<file path="config.mk">
export PLATFORM = asap7
export DESIGN_NAME = ext_bus_demux
export DESIGN_NICKNAME = d
export VERILOG_FILES = /design/src/rtl/ext_bus_demux.sv
export SDC_FILE = /design/constraint.sdc
export NUM_CORES = 1
export LEC_CHECK = 0
export BUFFER_PORTS_ARGS = -buffer_cell BUFx2_ASAP7_75t_R
export CAP_MARGIN = 20
export CORE_AREA = 1 1 10.7 10.9
export CORNER = TC
export CTS_CLUSTER_DIAMETER = 15
export DETAILED_ROUTE_END_ITERATION = 8
export DIE_AREA = 0 0 11.7 11.9
export PLACE_DENSITY = 0.8
export SETUP_SLACK_MARGIN = 20.0
export SLEW_MARGIN = 20
export SYNTH_ARGS = -nofsm -noshare
export SYNTH_HDL_FRONTEND = slang
export SYNTH_SLANG_ARGS = --single-unit
</file>
<file path="constraint.sdc">
# times in ps, capacitances in fF
create_clock -name clk -period 636 [get_ports clk]
set_input_delay 0 -clock clk [delete_from_list [all_inputs] [get_ports clk]]
set_output_delay 0 -clock clk [all_outputs]
set_load 5 [all_outputs]
</file>
<file path="src/rtl/ext_bus_demux.sv">
// Slave-side demultiplexer for the MCU external bus: two-phase address capture, region decode,
// and one byte access per address phase. Define EXTBUS_TIMEOUT_EN to bound the wait for mem_ready.
module ext_bus_demux #(
  parameter logic [11:0] IO_TAG         = 12'h1A1,
  parameter int          TIMEOUT_CYCLES = 1024,
  parameter logic [7:0]  TO_DATA        = 8'hFF
) (
  input  logic        clk,
  input  logic        rst,
  input  logic [15:0] ext_ad_in,
  output logic [7:0]  ext_ad_out,
  output logic        ext_ad_oe,
  input  logic        ae,
  input  logic        ext_read,
  input  logic        ext_write,
  output logic        ext_ready,
  output logic [31:0] mem_addr,
  output logic [7:0]  mem_wdata,
  output logic        mem_rd,
  output logic        mem_wr,
  output logic        mem_sel_io,
  input  logic [7:0]  mem_rdata,
  input  logic        mem_ready,
  output logic        bus_err
);

  typedef enum logic [2:0] {
    S_IDLE, S_ADDR_HI, S_ADDR_DONE, S_CMD, S_ACCESS, S_RESP
  } state_t;

  state_t      state_q, state_d;
  logic [31:0] addr_q, addr_d;
  logic [7:0]  wdata_q, wdata_d;
  logic [7:0]  rdata_q, rdata_d;
  logic        bus_err_q, bus_err_d;
  logic        mem_rd_q, mem_rd_d;
  logic        mem_wr_q, mem_wr_d;
  logic        sel_io_q, sel_io_d;
  logic        rd_acc_q, rd_acc_d;
  logic        wdrawn_q, wdrawn_d;
  logic        is_io, is_off, strobe_on;

`ifdef EXTBUS_TIMEOUT_EN
  localparam int CNT_W = $clog2(TIMEOUT_CYCLES + 1);
  logic [CNT_W-1:0] cnt_q, cnt_d;
`else
  logic [8:0] unused_cfg;
  assign unused_cfg = {TO_DATA, ^TIMEOUT_CYCLES};
`endif

  assign is_io     = (addr_q[31:20] == IO_TAG) && (addr_q[19:17] == 3'b000);
  assign is_off    = (|addr_q[31:12]) && !is_io;
  assign strobe_on = rd_acc_q ? ext_read : ext_write;

  always_comb begin
    state_d   = state_q;
    addr_d    = addr_q;
    wdata_d   = wdata_q;
    rdata_d   = rdata_q;
    bus_err_d = bus_err_q;
    mem_rd_d  = mem_rd_q;
    mem_wr_d  = mem_wr_q;
    sel_io_d  = sel_io_q;
    rd_acc_d  = rd_acc_q;
    wdrawn_d  = wdrawn_q;
`ifdef EXTBUS_TIMEOUT_EN
    cnt_d     = cnt_q;
`endif
    case (state_q)
      S_IDLE: begin
        if (ae) begin
          addr_d[15:0] = ext_ad_in;
          state_d      = S_ADDR_HI;
        end
      end
      S_ADDR_HI: begin
        if (ae) begin
          addr_d[31:16] = ext_ad_in;
          state_d       = S_ADDR_DONE;
        end else begin
          bus_err_d = 1'b1;
          state_d   = S_IDLE;
        end
      end
      S_ADDR_DONE: begin
        if (ae) begin
          addr_d[15:0] = ext_ad_in;
          state_d      = S_ADDR_HI;
        end else begin
          wdata_d = ext_ad_in[7:0];
          state_d = S_CMD;
        end
      end
      S_CMD: begin
        if (ae) begin
          addr_d[15:0] = ext_ad_in;
          state_d      = S_ADDR_HI;
        end else if (ext_read && ext_write) begin
          bus_err_d = 1'b1;
        end else if ((ext_read || ext_write) && (is_io || is_off)) begin
          mem_rd_d = ext_read;
          mem_wr_d = ext_write;
          sel_io_d = is_io;
          rd_acc_d = ext_read;
          wdrawn_d = 1'b0;
`ifdef EXTBUS_TIMEOUT_EN
          cnt_d    = '0;
`endif
          state_d  = S_ACCESS;
        end
      end
      S_ACCESS: begin
        // A withdrawn strobe still waits out the target so its handshake completes cleanly.
        if (!strobe_on) wdrawn_d = 1'b1;
        if (mem_ready) begin
          mem_rd_d = 1'b0;
          mem_wr_d = 1'b0;
          if (rd_acc_q) rdata_d = mem_rdata;
          state_d = (wdrawn_q || !strobe_on) ? S_IDLE : S_RESP;
`ifdef EXTBUS_TIMEOUT_EN
        end else if (cnt_q == CNT_W'(TIMEOUT_CYCLES - 1)) begin
          mem_rd_d  = 1'b0;
          mem_wr_d  = 1'b0;
          bus_err_d = 1'b1;
          if (rd_acc_q) rdata_d = TO_DATA;
          state_d = (wdrawn_q || !strobe_on) ? S_IDLE : S_RESP;
        end else begin
          cnt_d = cnt_q + CNT_W'(1);
`endif
        end
      end
      S_RESP: begin
        if (!ext_read && !ext_write) state_d = S_IDLE;
      end
      default: state_d = S_IDLE;
    endcase
  end

  always_ff @(posedge clk or negedge rst) begin
    if (!rst) begin
      state_q   <= S_IDLE;
      addr_q    <= '0;
      wdata_q   <= '0;
      rdata_q   <= '0;
      bus_err_q <= 1'b0;
      mem_rd_q  <= 1'b0;
      mem_wr_q  <= 1'b0;
      sel_io_q  <= 1'b0;
      rd_acc_q  <= 1'b0;
      wdrawn_q  <= 1'b0;
`ifdef EXTBUS_TIMEOUT_EN
      cnt_q     <= '0;
`endif
    end else begin
      state_q   <= state_d;
      addr_q    <= addr_d;
      wdata_q   <= wdata_d;
      rdata_q   <= rdata_d;
      bus_err_q <= bus_err_d;
      mem_rd_q  <= mem_rd_d;
      mem_wr_q  <= mem_wr_d;
      sel_io_q  <= sel_io_d;
      rd_acc_q  <= rd_acc_d;
      wdrawn_q  <= wdrawn_d;
`ifdef EXTBUS_TIMEOUT_EN
      cnt_q     <= cnt_d;
`endif
    end
  end

  assign ext_ready  = (state_q == S_RESP);
  assign ext_ad_oe  = (state_q == S_RESP) && rd_acc_q;
  assign ext_ad_out = rdata_q;
  assign mem_addr   = addr_q;
  assign mem_wdata  = wdata_q;
  assign mem_rd     = mem_rd_q;
  assign mem_wr     = mem_wr_q;
  assign mem_sel_io = sel_io_q;
  assign bus_err    = bus_err_q;

endmodule

</file>
==> results.sh, run 1 <==
export IMPL_status="finished, final reports clean"
export IMPL_gp_congestion=0.5404
export IMPL_crit_family="simple AND/OR/NAND/NOR gates"
export IMPL_holdWs_ps=4.002
export IMPL_hold_class="input port to flip-flop"
export IMPL_drc=0
export IMPL_start_util=0.4325
export IMPL_die_w_um=11.70
export IMPL_p_per_area_nw_per_um2=10980
export IMPL_clkSlewWorstSetupHoldPaths_ps=29
export IMPL_routed_wl_um=929
export IMPL_regArea_sq_um=21.61
export IMPL_grt_total_usage=0.08483
export IMPL_slew_headroom=0.4425
export IMPL_cts_made_buffers=9
export IMPL_netlist_area_leader_share=0.5318
export IMPL_worst_r2r_cell_count=5
export IMPL_tns_ps=0
export IMPL_slowest_stage="DFFASRHQNx1"
export IMPL_grt_pass1_vias=3319
export IMPL_placed_cells=485
export IMPL_synth_ff_type="DFFASRHQNx1"
export IMPL_skew_ps=5.899
export IMPL_final_cells=597
export IMPL_r2r_end="ext_ad_out[1]"
export IMPL_syn2layout_area_growth_pct=44.21
export IMPL_cts_sinks=57
export IMPL_die_h_um=11.90
export IMPL_cp_arrival_ps=366
export IMPL_crit_buf_inv=1
export IMPL_routedWlPerCell_um=1.556
export IMPL_worstHoldPathCells=4
export IMPL_cts_tree="done"
export IMPL_end_kind="flip-flop"
export IMPL_synth_area_per_cell_sq_um=0.1411
export IMPL_r2r_setup_slack_ps=317
export IMPL_final_min_clock_period_ps=319.1
export IMPL_clk_latency_ps=62
export IMPL_synth_warnings=1
export IMPL_routed_via_density=5.563
export IMPL_synthTopCellsByArea="DFFASRHQNx1 (53%), AO21x1 (8.6%), INVx1 (6.4%)"
export IMPL_clockBufferDepth=2
export IMPL_fin_crit_sh=0.5017
export IMPL_slew_violations=0
export IMPL_ctsResizeCount=0
export IMPL_critical_path_class="flip-flop to flip-flop"
export IMPL_async_reset_ff_frac=1.000
export IMPL_rsz0062_at_grt="no"
export IMPL_hold_violations=0
export IMPL_layout_nets=550
export IMPL_cp_cell_sequence="NAND2x1, OR4x1, NAND2x1, OA21x2, BUFx2"
export IMPL_r2r_start="state_q[0]"
export IMPL_max_cap_violations=0
export IMPL_n_antenna_cell=0
export IMPL_dpl_cell_area_sq_um=49.95
export IMPL_drtAntennaViolNets=0
export IMPL_mostFrequentLayoutCells="BUFx2 (188), INVx1 (59), DFFASRHQNx1 (57), TIEHIx1 (57), AO21x1 (40)"
export IMPL_ctsRootBufferMaster="BUFx2"
export IMPL_final_common_cell="BUFx2"
export IMPL_drt_iter0_drc=61
export IMPL_first_pass_iters=4
export IMPL_overflow=0
export IMPL_vdd_ir_drop_max_v=0.003039
export IMPL_path_common_cell="NAND2x1"
export IMPL_synthCells=288
export IMPL_dr_total_vias=3321
export IMPL_max_stage_delay_ps=103
export IMPL_h_tree_depth=3
export IMPL_ys_seq_area_frac=0.5318
export IMPL_critPathRequiredTime_ps=683
export IMPL_io_buffers=83
export IMPL_hold_path_endpoint="bus_err"
export IMPL_synth_area_sq_um=40.63
export IMPL_finalSetupViolCount=0
export IMPL_setup_ws_ps=316.9
export IMPL_dpl_worst_slack_ps=340.7
export IMPL_multi_input_area_sq_um=14.81
export IMPL_row_count=36
export IMPL_core_area_sq_um=93.95
export IMPL_grt_max_degree=58
export IMPL_grt_pass1_wl_um=1524
export IMPL_fill_cells=498
export IMPL_path_max_fanout=16
export IMPL_dpl_hpwl_um=618.4
export IMPL_startpoint_type="flip-flop"
export IMPL_clock_fmax_mhz=3134
export IMPL_pin_count=84
export IMPL_synth_cell_types=32
export IMPL_final_area_sq_um=58.60
export IMPL_synth_area_leader_cell="DFFASRHQNx1"
export IMPL_die_area_sq_um=139.2
export IMPL_worst_pin_slew_ps=178.4
export IMPL_ys_ff_latch=57
export IMPL_hp_start="ext_read"
export IMPL_p_leak_nw=40.08
export IMPL_drive_above_1_share=0.4705
-- Yosys cell counts (all sizes together), types with 2 or more instances --
cell type  number
AND2           19
AND3            7
AND4            5
AND5            3
AO21           41
BUF            15
DFFASRHQN      57
INV            62
NAND2          23
NOR2           17
OA21           19
OA211           4
OR3             2
OR4             3
OR5             2
-- cell type report --
class / count / share of cell area
Inverter: 62 / 0.04777
Clock buffer: 13 / 0.02414
Tie cell: 57 / 0.04255
Timing Repair Buffer: 180 / 0.2242
Sequential cell: 57 / 0.3687
Clock inverter: 3 / 0.003981
Tap cell: 72 / 0.03583
Multi-Input combinational cell: 153 / 0.2528
-- sequential cells by signal, summed over array words and instances, names as in the netlist --
name        cells
bus_err         1
ext_ad_out      8
mem_addr       32
mem_rd          1
mem_sel_io      1
mem_wdata       8
mem_wr          1
rd_acc_q        1
state_q         3
wdrawn_q        1
-- cell families after synthesis --
group / synth area share
other cells: 0.001076
flops: 0.5318
simple gates: 0.1970
buf+inv: 0.1026
xor+xnor: 0.003947
compound gates: 0.1636
-- report_power, final --
| part | internal [mW] | switching [mW] | total, mW | leakage (nW) |
|---|---|---|---|---|
| clock network | 0.0396 | 0.0407 | 0.0803 | 1.96 |
| logic | 0.154 | 0.190 | 0.344 | 28.0 |
| registers | 0.177 | 0.0422 | 0.219 | 10.1 |
| total | 0.370 | 0.273 | 0.643 | 40.1 |
-- what timing repair did --
item / in CTS / in global routing
endpoints found under the hold margin: 110 / 7
setup buffers: 0 / 0
hold buffers: 90 / 6
-- metrics by stage --
stage | power (mW) | utilization
3_5_place_dp | 0.5306 | 0.5317
5_1_grt | 0.6669 | 0.6237
4_1_cts | 0.6431 | 0.6190
6_report | 0.6431 | 0.6237
2_1_floorplan | 0.4643 | -
3_3_place_gp | 0.5269 | 0.5317
-- worst min-delay path: cells and delay by family --
family / cells / cell delay, ps
AOI/OAI and AO/OA: 2 / 43
buffers and inverters: 2 / 40
-- worst max-delay path by stage --
stage                          start             to  slack [ps]  depth (start not counted)
after floorplan           state_q[0]     state_q[0]         391                          6
after detailed placement  state_q[2]   mem_wdata[5]         341                          4
after global placement    state_q[2]   mem_wdata[2]         343                          4
after global routing      state_q[0]  ext_ad_out[5]         310                          5
after CTS                 state_q[0]  ext_ad_out[3]         322                          5
final                     state_q[0]  ext_ad_out[1]         317                          5
-- layer usage --
metal  wire [um]  track usage  vias to the layer above
M1             -            -                     1315
M2           307       0.1703                     1752
M3           463       0.1790                      208
M4           114      0.03702                       46
M5            43      0.02864                        0
M6             0            0                        0
M7             0            0                        -
(Power assumes the default switching activity.)
==> inputs of run 2 (changes only) <==
- ABC_AREA: not set -> 1
- CORE_AREA: 1 1 10.7 10.9 -> 1 1 10.8 11
- DIE_AREA: 0 0 11.7 11.9 -> 0 0 11.8 12
- PLACE_DENSITY: 0.8 -> 0.81
- clock period: 636 -> 305 ps (I/O delays scaled with it)
==> run 2 against run 1 <==
Against the previous run: register-to-register slack worse by 290 ps; clock skew down 0.66 ps; utilization up 2.8 points; non-clock buffer count up 9.
==> results.sh, run 2 <==
export IMPL_status="finished, final reports clean"
export IMPL_ys_seq_area_frac=0.5103
export IMPL_p_leak_nw=42.05
export IMPL_fin_crit_sh=0.9188
export IMPL_final_min_clock_period_ps=280.2
export IMPL_rsz0062_at_grt="no"
export IMPL_slew_violations=0
export IMPL_synth_cell_types=22
export IMPL_end_kind="flip-flop"
export IMPL_routed_wl_um=1008
export IMPL_largest_register_ffs=32
export IMPL_cts_made_buffers=9
export IMPL_grt_pass1_vias=3437
export IMPL_slowest_stage="DFFASRHQNx1"
export IMPL_holdWs_ps=4.004
export IMPL_first_pass_iters=4
export IMPL_crit_family="simple AND/OR/NAND/NOR gates"
export IMPL_async_reset_ff_frac=1.000
export IMPL_die_h_um=12
export IMPL_p_per_area_nw_per_um2=23390
export IMPL_h_tree_depth=3
export IMPL_synth_warnings=1
export IMPL_grt_max_degree=58
export IMPL_synth_area_leader_cell="DFFASRHQNx1"
export IMPL_clockBufferDepth=2
export IMPL_max_stage_delay_ps=74
export IMPL_row_count=36
export IMPL_clock_fmax_mhz=3568
export IMPL_dpl_hpwl_um=669
export IMPL_dr_total_vias=3519
export IMPL_startpoint_type="flip-flop"
export IMPL_clk_latency_ps=61
export IMPL_skew_ps=5.234
export IMPL_drtAntennaViolNets=0
export IMPL_cp_cell_sequence="INVx2, NAND2x1, NOR2x2, AND3x1, INVx1, OR4x1, NAND2x1"
export IMPL_crit_buf_inv=2
export IMPL_finalSetupViolCount=0
export IMPL_clkSlewWorstSetupHoldPaths_ps=27
export IMPL_max_cap_violations=0
export IMPL_tns_ps=0
export IMPL_overflow=0
export IMPL_ys_ff_latch=57
export IMPL_path_common_cell="NAND2x1"
export IMPL_cts_tree="done"
export IMPL_synthTopCellsByCount="INVx1 (62), DFFASRHQNx1 (57), AO21x1 (53)"
export IMPL_routed_via_density=5.550
export IMPL_synth_area_sq_um=42.34
export IMPL_layout_nets=588
export IMPL_critPathRequiredTime_ps=347
export IMPL_die_area_sq_um=141.6
export IMPL_final_common_cell="BUFx2"
export IMPL_drt_iter0_drc=115
export IMPL_cts_sinks=57
export IMPL_hold_class="input port to flip-flop"
export IMPL_vdd_ir_drop_max_v=0.007070
export IMPL_io_buffers=83
export IMPL_n_antenna_cell=0
export IMPL_synth_ff_type="DFFASRHQNx1"
export IMPL_synthTopCellsByArea="DFFASRHQNx1 (51%), AO21x1 (11%), NOR2x1 (8.9%)"
export IMPL_slew_headroom=0.7860
export IMPL_fill_cells=492
export IMPL_grt_total_usage=0.08806
export IMPL_core_area_sq_um=95.00
export IMPL_critical_path_class="flip-flop to flip-flop"
export IMPL_mostFrequentLayoutCells="BUFx2 (188), INVx1 (62), DFFASRHQNx1 (57), TIEHIx1 (57), AO21x1 (53)"
export IMPL_ctsResizeCount=0
export IMPL_drc=0
export IMPL_synth_area_per_cell_sq_um=0.1344
export IMPL_pin_count=84
export IMPL_drive_above_1_share=0.3861
export IMPL_path_max_fanout=5
export IMPL_die_w_um=11.80
export IMPL_worst_pin_slew_ps=68.49
export IMPL_routedWlPerCell_um=1.590
export IMPL_gp_congestion=0.5455
export IMPL_grt_pass1_wl_um=1603
export IMPL_netlist_area_leader_share=0.5103
export IMPL_cp_arrival_ps=323
export IMPL_ctsRootBufferMaster="BUFx2"
export IMPL_synthCells=315
export IMPL_hold_violations=0
export IMPL_syn2layout_area_growth_pct=46.18
export IMPL_synth_most_common_cell="INVx1"
export IMPL_start_util=0.4457
run 2: cell types whose count changed after synthesis, sizes merged, moves of 4 or more:
cell | previous run | this run
AND2 | 19 | 8
AND3 | 7 | 25
AND4 | 5 | 0
AO21 | 41 | 53
AOI21 | 1 | 5
NAND2 | 23 | 27
NOR2 | 17 | 45
OA21 | 19 | 0
OA211 | 4 | 0
OAI21 | 1 | 9
run 2: what timing repair did:
item / in CTS / in global routing
endpoints found under the hold margin: 114 / 60
endpoints found under the setup margin: 0 / 3
hold buffers: 89 / 7
setup buffers: 0 / 2
run 2: worst min-delay path, cell delays in order:
cell	delay, ps
BUFx2	13
BUFx2	20
BUFx2	22
OAI21x1	9
BUFx2	18
run 2: area by class of cell:
cell class / count / area (sq um) / area share
clock inverter: 1 / 0.07290 / 0.001178
sequential: 57 / 21.61 / 0.3491
tie: 57 / 2.493 / 0.04028
timing repair buffer: 189 / 14.57 / 0.2353
inverter: 63 / 2.770 / 0.04476
clock buffer: 14 / 1.560 / 0.02521
tap: 72 / 2.100 / 0.03392
multi-input combinational: 181 / 16.72 / 0.2702
run 2: worst paths after layout:
| kind | start | end | slack, ps | depth (start not counted) |
|---|---|---|---|---|
| min in group asynchronous | rst | mem_addr[8] | 18 | 6 |
| setup reg to reg | state_q[0] | mem_sel_io | 25 | 7 |
| setup / recovery | state_q[0] | mem_sel_io | 25 | 7 |
| hold / removal | ae | bus_err | 4 | 5 |
| hold reg to reg | mem_rd | mem_rd | 56 | 1 |
| max in group asynchronous | rst | mem_addr[21] | 258 | 6 |
run 2: cell families (layout without fill, tap and decap cells):
family / after synthesis / in the layout / share of synthesized area
buf+inv: 76 / 267 / 0.09366
simple gates: 114 / 114 / 0.2469
other cells: 1 / 57 / 0.001033
compound gates: 67 / 67 / 0.1481
flops: 57 / 57 / 0.5103
run 2: through the flow:
step / utilization / cell area, sq um / worst slack, ps / std cells / power [mW]
after detailed placement: 0.5514 / 52.39 / 24.74 / 519 / 1.203
after global placement: 0.5514 / 52.39 / 39.21 / 519 / 1.192
after global routing: 0.6515 / 61.89 / 17.82 / 634 / 1.495
after CTS: 0.6369 / 60.51 / 25.79 / 623 / 1.433
final: 0.6515 / 61.89 / 24.75 / 634 / 1.448
after floorplan: - / 44.79 / 40.40 / 371 / 1.032
run 2: layer usage:
layer | vias to the layer above | track usage | wire length, um
M7 | - | 0 | 0
M4 | 48 | 0.03804 | 97
M2 | 1870 | 0.1772 | 345
M1 | 1402 | - | -
M5 | 0 | 0.02882 | 39
M3 | 199 | 0.1863 | 525
M6 | 0 | 0 | 0
run 2: where the power goes:
part / total [mW] / internal (mW) / leakage, nW / switching, mW
clock network: 0.165 / 0.0878 / 1.95 / 0.0773
registers: 0.465 / 0.371 / 9.91 / 0.0937
logic: 0.818 / 0.345 / 30.2 / 0.472
==> inputs of run 3 (changes only) <==
- HOLD_SLACK_MARGIN: not set -> 12.0
==> run 3 against run 2 <==
Against the previous run: final cell count up 4.6%; clock power about the same; clock-buffer cell count unchanged; critical endpoint is now mem_addr[30].
==> results.sh, run 3 (synthesis gave the netlist of run 2 again) <==
export IMPL_r2r_end="mem_addr[30]"
export IMPL_crit_family="simple AND/OR/NAND/NOR gates"
export IMPL_slew_headroom=0.7876
export IMPL_cp_arrival_ps=337
export IMPL_cp_cell_sequence="BUFx3, AND2x4, AND3x1, BUFx6f, NOR2x1, AO21x1, BUFx2"
export IMPL_dr_wl_m3_um=570
export IMPL_routed_via_density=5.584
export IMPL_grt_total_usage=0.09122
export IMPL_status="finished, final reports clean"
export IMPL_clk_latency_ps=61
export IMPL_h_tree_depth=3
export IMPL_clock_fmax_mhz=3556
export IMPL_skew_ps=5.692
export IMPL_critPathRequiredTime_ps=361
export IMPL_ctsRootBufferMaster="BUFx2"
export IMPL_p_per_area_nw_per_um2=22850
export IMPL_hold_violations=0
export IMPL_startpoint_type="flip-flop"
export IMPL_finalSetupViolCount=0
export IMPL_mostFrequentLayoutCells="BUFx2 (215), INVx1 (62), DFFASRHQNx1 (57), TIEHIx1 (57), AO21x1 (53)"
export IMPL_cts_sinks=57
export IMPL_ctsResizeCount=0
export IMPL_gp_congestion=0.5455
export IMPL_drive_above_1_share=0.4162
export IMPL_worst_pin_slew_ps=67.97
export IMPL_grt_pass1_wl_um=1662
export IMPL_core_area_sq_um=95.00
export IMPL_max_cap_violations=0
export IMPL_hold_path_endpoint="state_q[2]"
export IMPL_holdWs_ps=15.31
export IMPL_max_stage_delay_ps=66
export IMPL_worstHoldPathCells=6
export IMPL_final_common_cell="BUFx2"
export IMPL_routedWlPerCell_um=1.608
export IMPL_fin_crit_sh=0.9220
export IMPL_drtAntennaViolNets=0
export IMPL_r2r_setup_slack_ps=24
export IMPL_slew_violations=0
export IMPL_critical_path_class="flip-flop to flip-flop"
export IMPL_r2r_start="state_q[2]"
export IMPL_drt_iter0_drc=115
export IMPL_routed_wl_um=1066
export IMPL_layout_nets=617
export IMPL_total_power_mw=1.463
export IMPL_grt_pass1_vias=3603
export IMPL_hp_start="mem_ready"
export IMPL_tns_ps=0
export IMPL_finish_utilization=0.6740
export IMPL_dpl_hpwl_um=669
export IMPL_largest_register_ffs=32
export IMPL_cts_made_buffers=9
export IMPL_die_h_um=12
export IMPL_first_pass_iters=4
export IMPL_hold_class="input port to flip-flop"
export IMPL_io_buffers=83
export IMPL_p_leak_nw=44.14
export IMPL_wl_m2_um=348
export IMPL_final_cells=663
export IMPL_n_antenna_cell=0
export IMPL_die_w_um=11.80
export IMPL_wl_m4_um=107
export IMPL_crit_buf_inv=3
export IMPL_dr_total_vias=3702
export IMPL_clkSlewWorstSetupHoldPaths_ps=28
export IMPL_start_util=0.4457
export IMPL_end_kind="flip-flop"
export IMPL_row_count=36
export IMPL_final_min_clock_period_ps=281.2
export IMPL_worst_r2r_cell_count=7
export IMPL_startpoint="state_q[2]"
export IMPL_syn2layout_area_growth_pct=51.24
export IMPL_overflow=0
export IMPL_grt_max_degree=58
export IMPL_cts_tree="done"
export IMPL_drc=0
export IMPL_pin_count=84
export IMPL_clockBufferDepth=2
export IMPL_path_max_fanout=33
export IMPL_placed_cells=519
export IMPL_rsz0062_at_grt="no"
export IMPL_slowest_stage="DFFASRHQNx1"
export IMPL_vdd_ir_drop_max_v=0.007050
export IMPL_die_area_sq_um=141.6
-- run 3: changes by cell type in the layout (fill, tap and decap cells not counted), sizes merged --
cell / delta
BUF: +29
-- run 3: final cells by class --
type                       instances  area, sq um
clock buffer                      14        1.560
multi-input combinational        181        16.72
sequential                        57        21.61
clock inverter                     1      0.07290
fill                             463        30.97
inverter                          63        2.770
tie                               57        2.493
tap                               72        2.100
timing repair buffer             218        16.71
-- run 3: metrics by stage --
step | worst slack (ps) | area [sq um]
global placement | 39.21 | 52.39
global route | 20.15 | 64.04
detailed placement | 24.74 | 52.39
finish | 23.79 | 64.04
floorplan | 40.40 | 44.79
CTS | 24.80 | 61.97
-- run 3: worst max path at each step --
stage | end | slack [ps] | cells past startpoint
CTS | state_q[0] | 25 | 7
global placement | state_q[2] | 39 | 8
finish | mem_addr[30] | 24 | 7
detailed placement | state_q[2] | 25 | 8
floorplan | state_q[2] | 40 | 9
global route | mem_addr[30] | 20 | 7
-- run 3: per-layer routing --
metal  global-route usage  vias to the layer above  share of wire
M7                      0                        -              0
M6                      0                        0              0
M5                0.02711                        0          0.038
M4                0.03947                       55           0.10
M3                 0.1988                      231           0.53
M2                 0.1788                     1956           0.33
M1                      -                     1460              -
-- run 3: what timing repair did --
action                                  CTS  global route
endpoints found under the setup margin    0             3
endpoints found under the hold margin   114            65
setup buffers                             0             4
hold buffers                            109            14
-- run 3: where the power goes --
part,switching (mW),internal (mW),total (mW)
sequential,0.0963,0.371,0.468
combinational,0.474,0.355,0.830
clock,0.0779,0.0878,0.166
total,0.649,0.814,1.46
-- run 3: tightest hold or removal path, cell delays in order --
cell     delay (ps)
BUFx2            13
BUFx2            17
BUFx2            17
OR4x1            18
AND2x4           20
OAI21x1           7
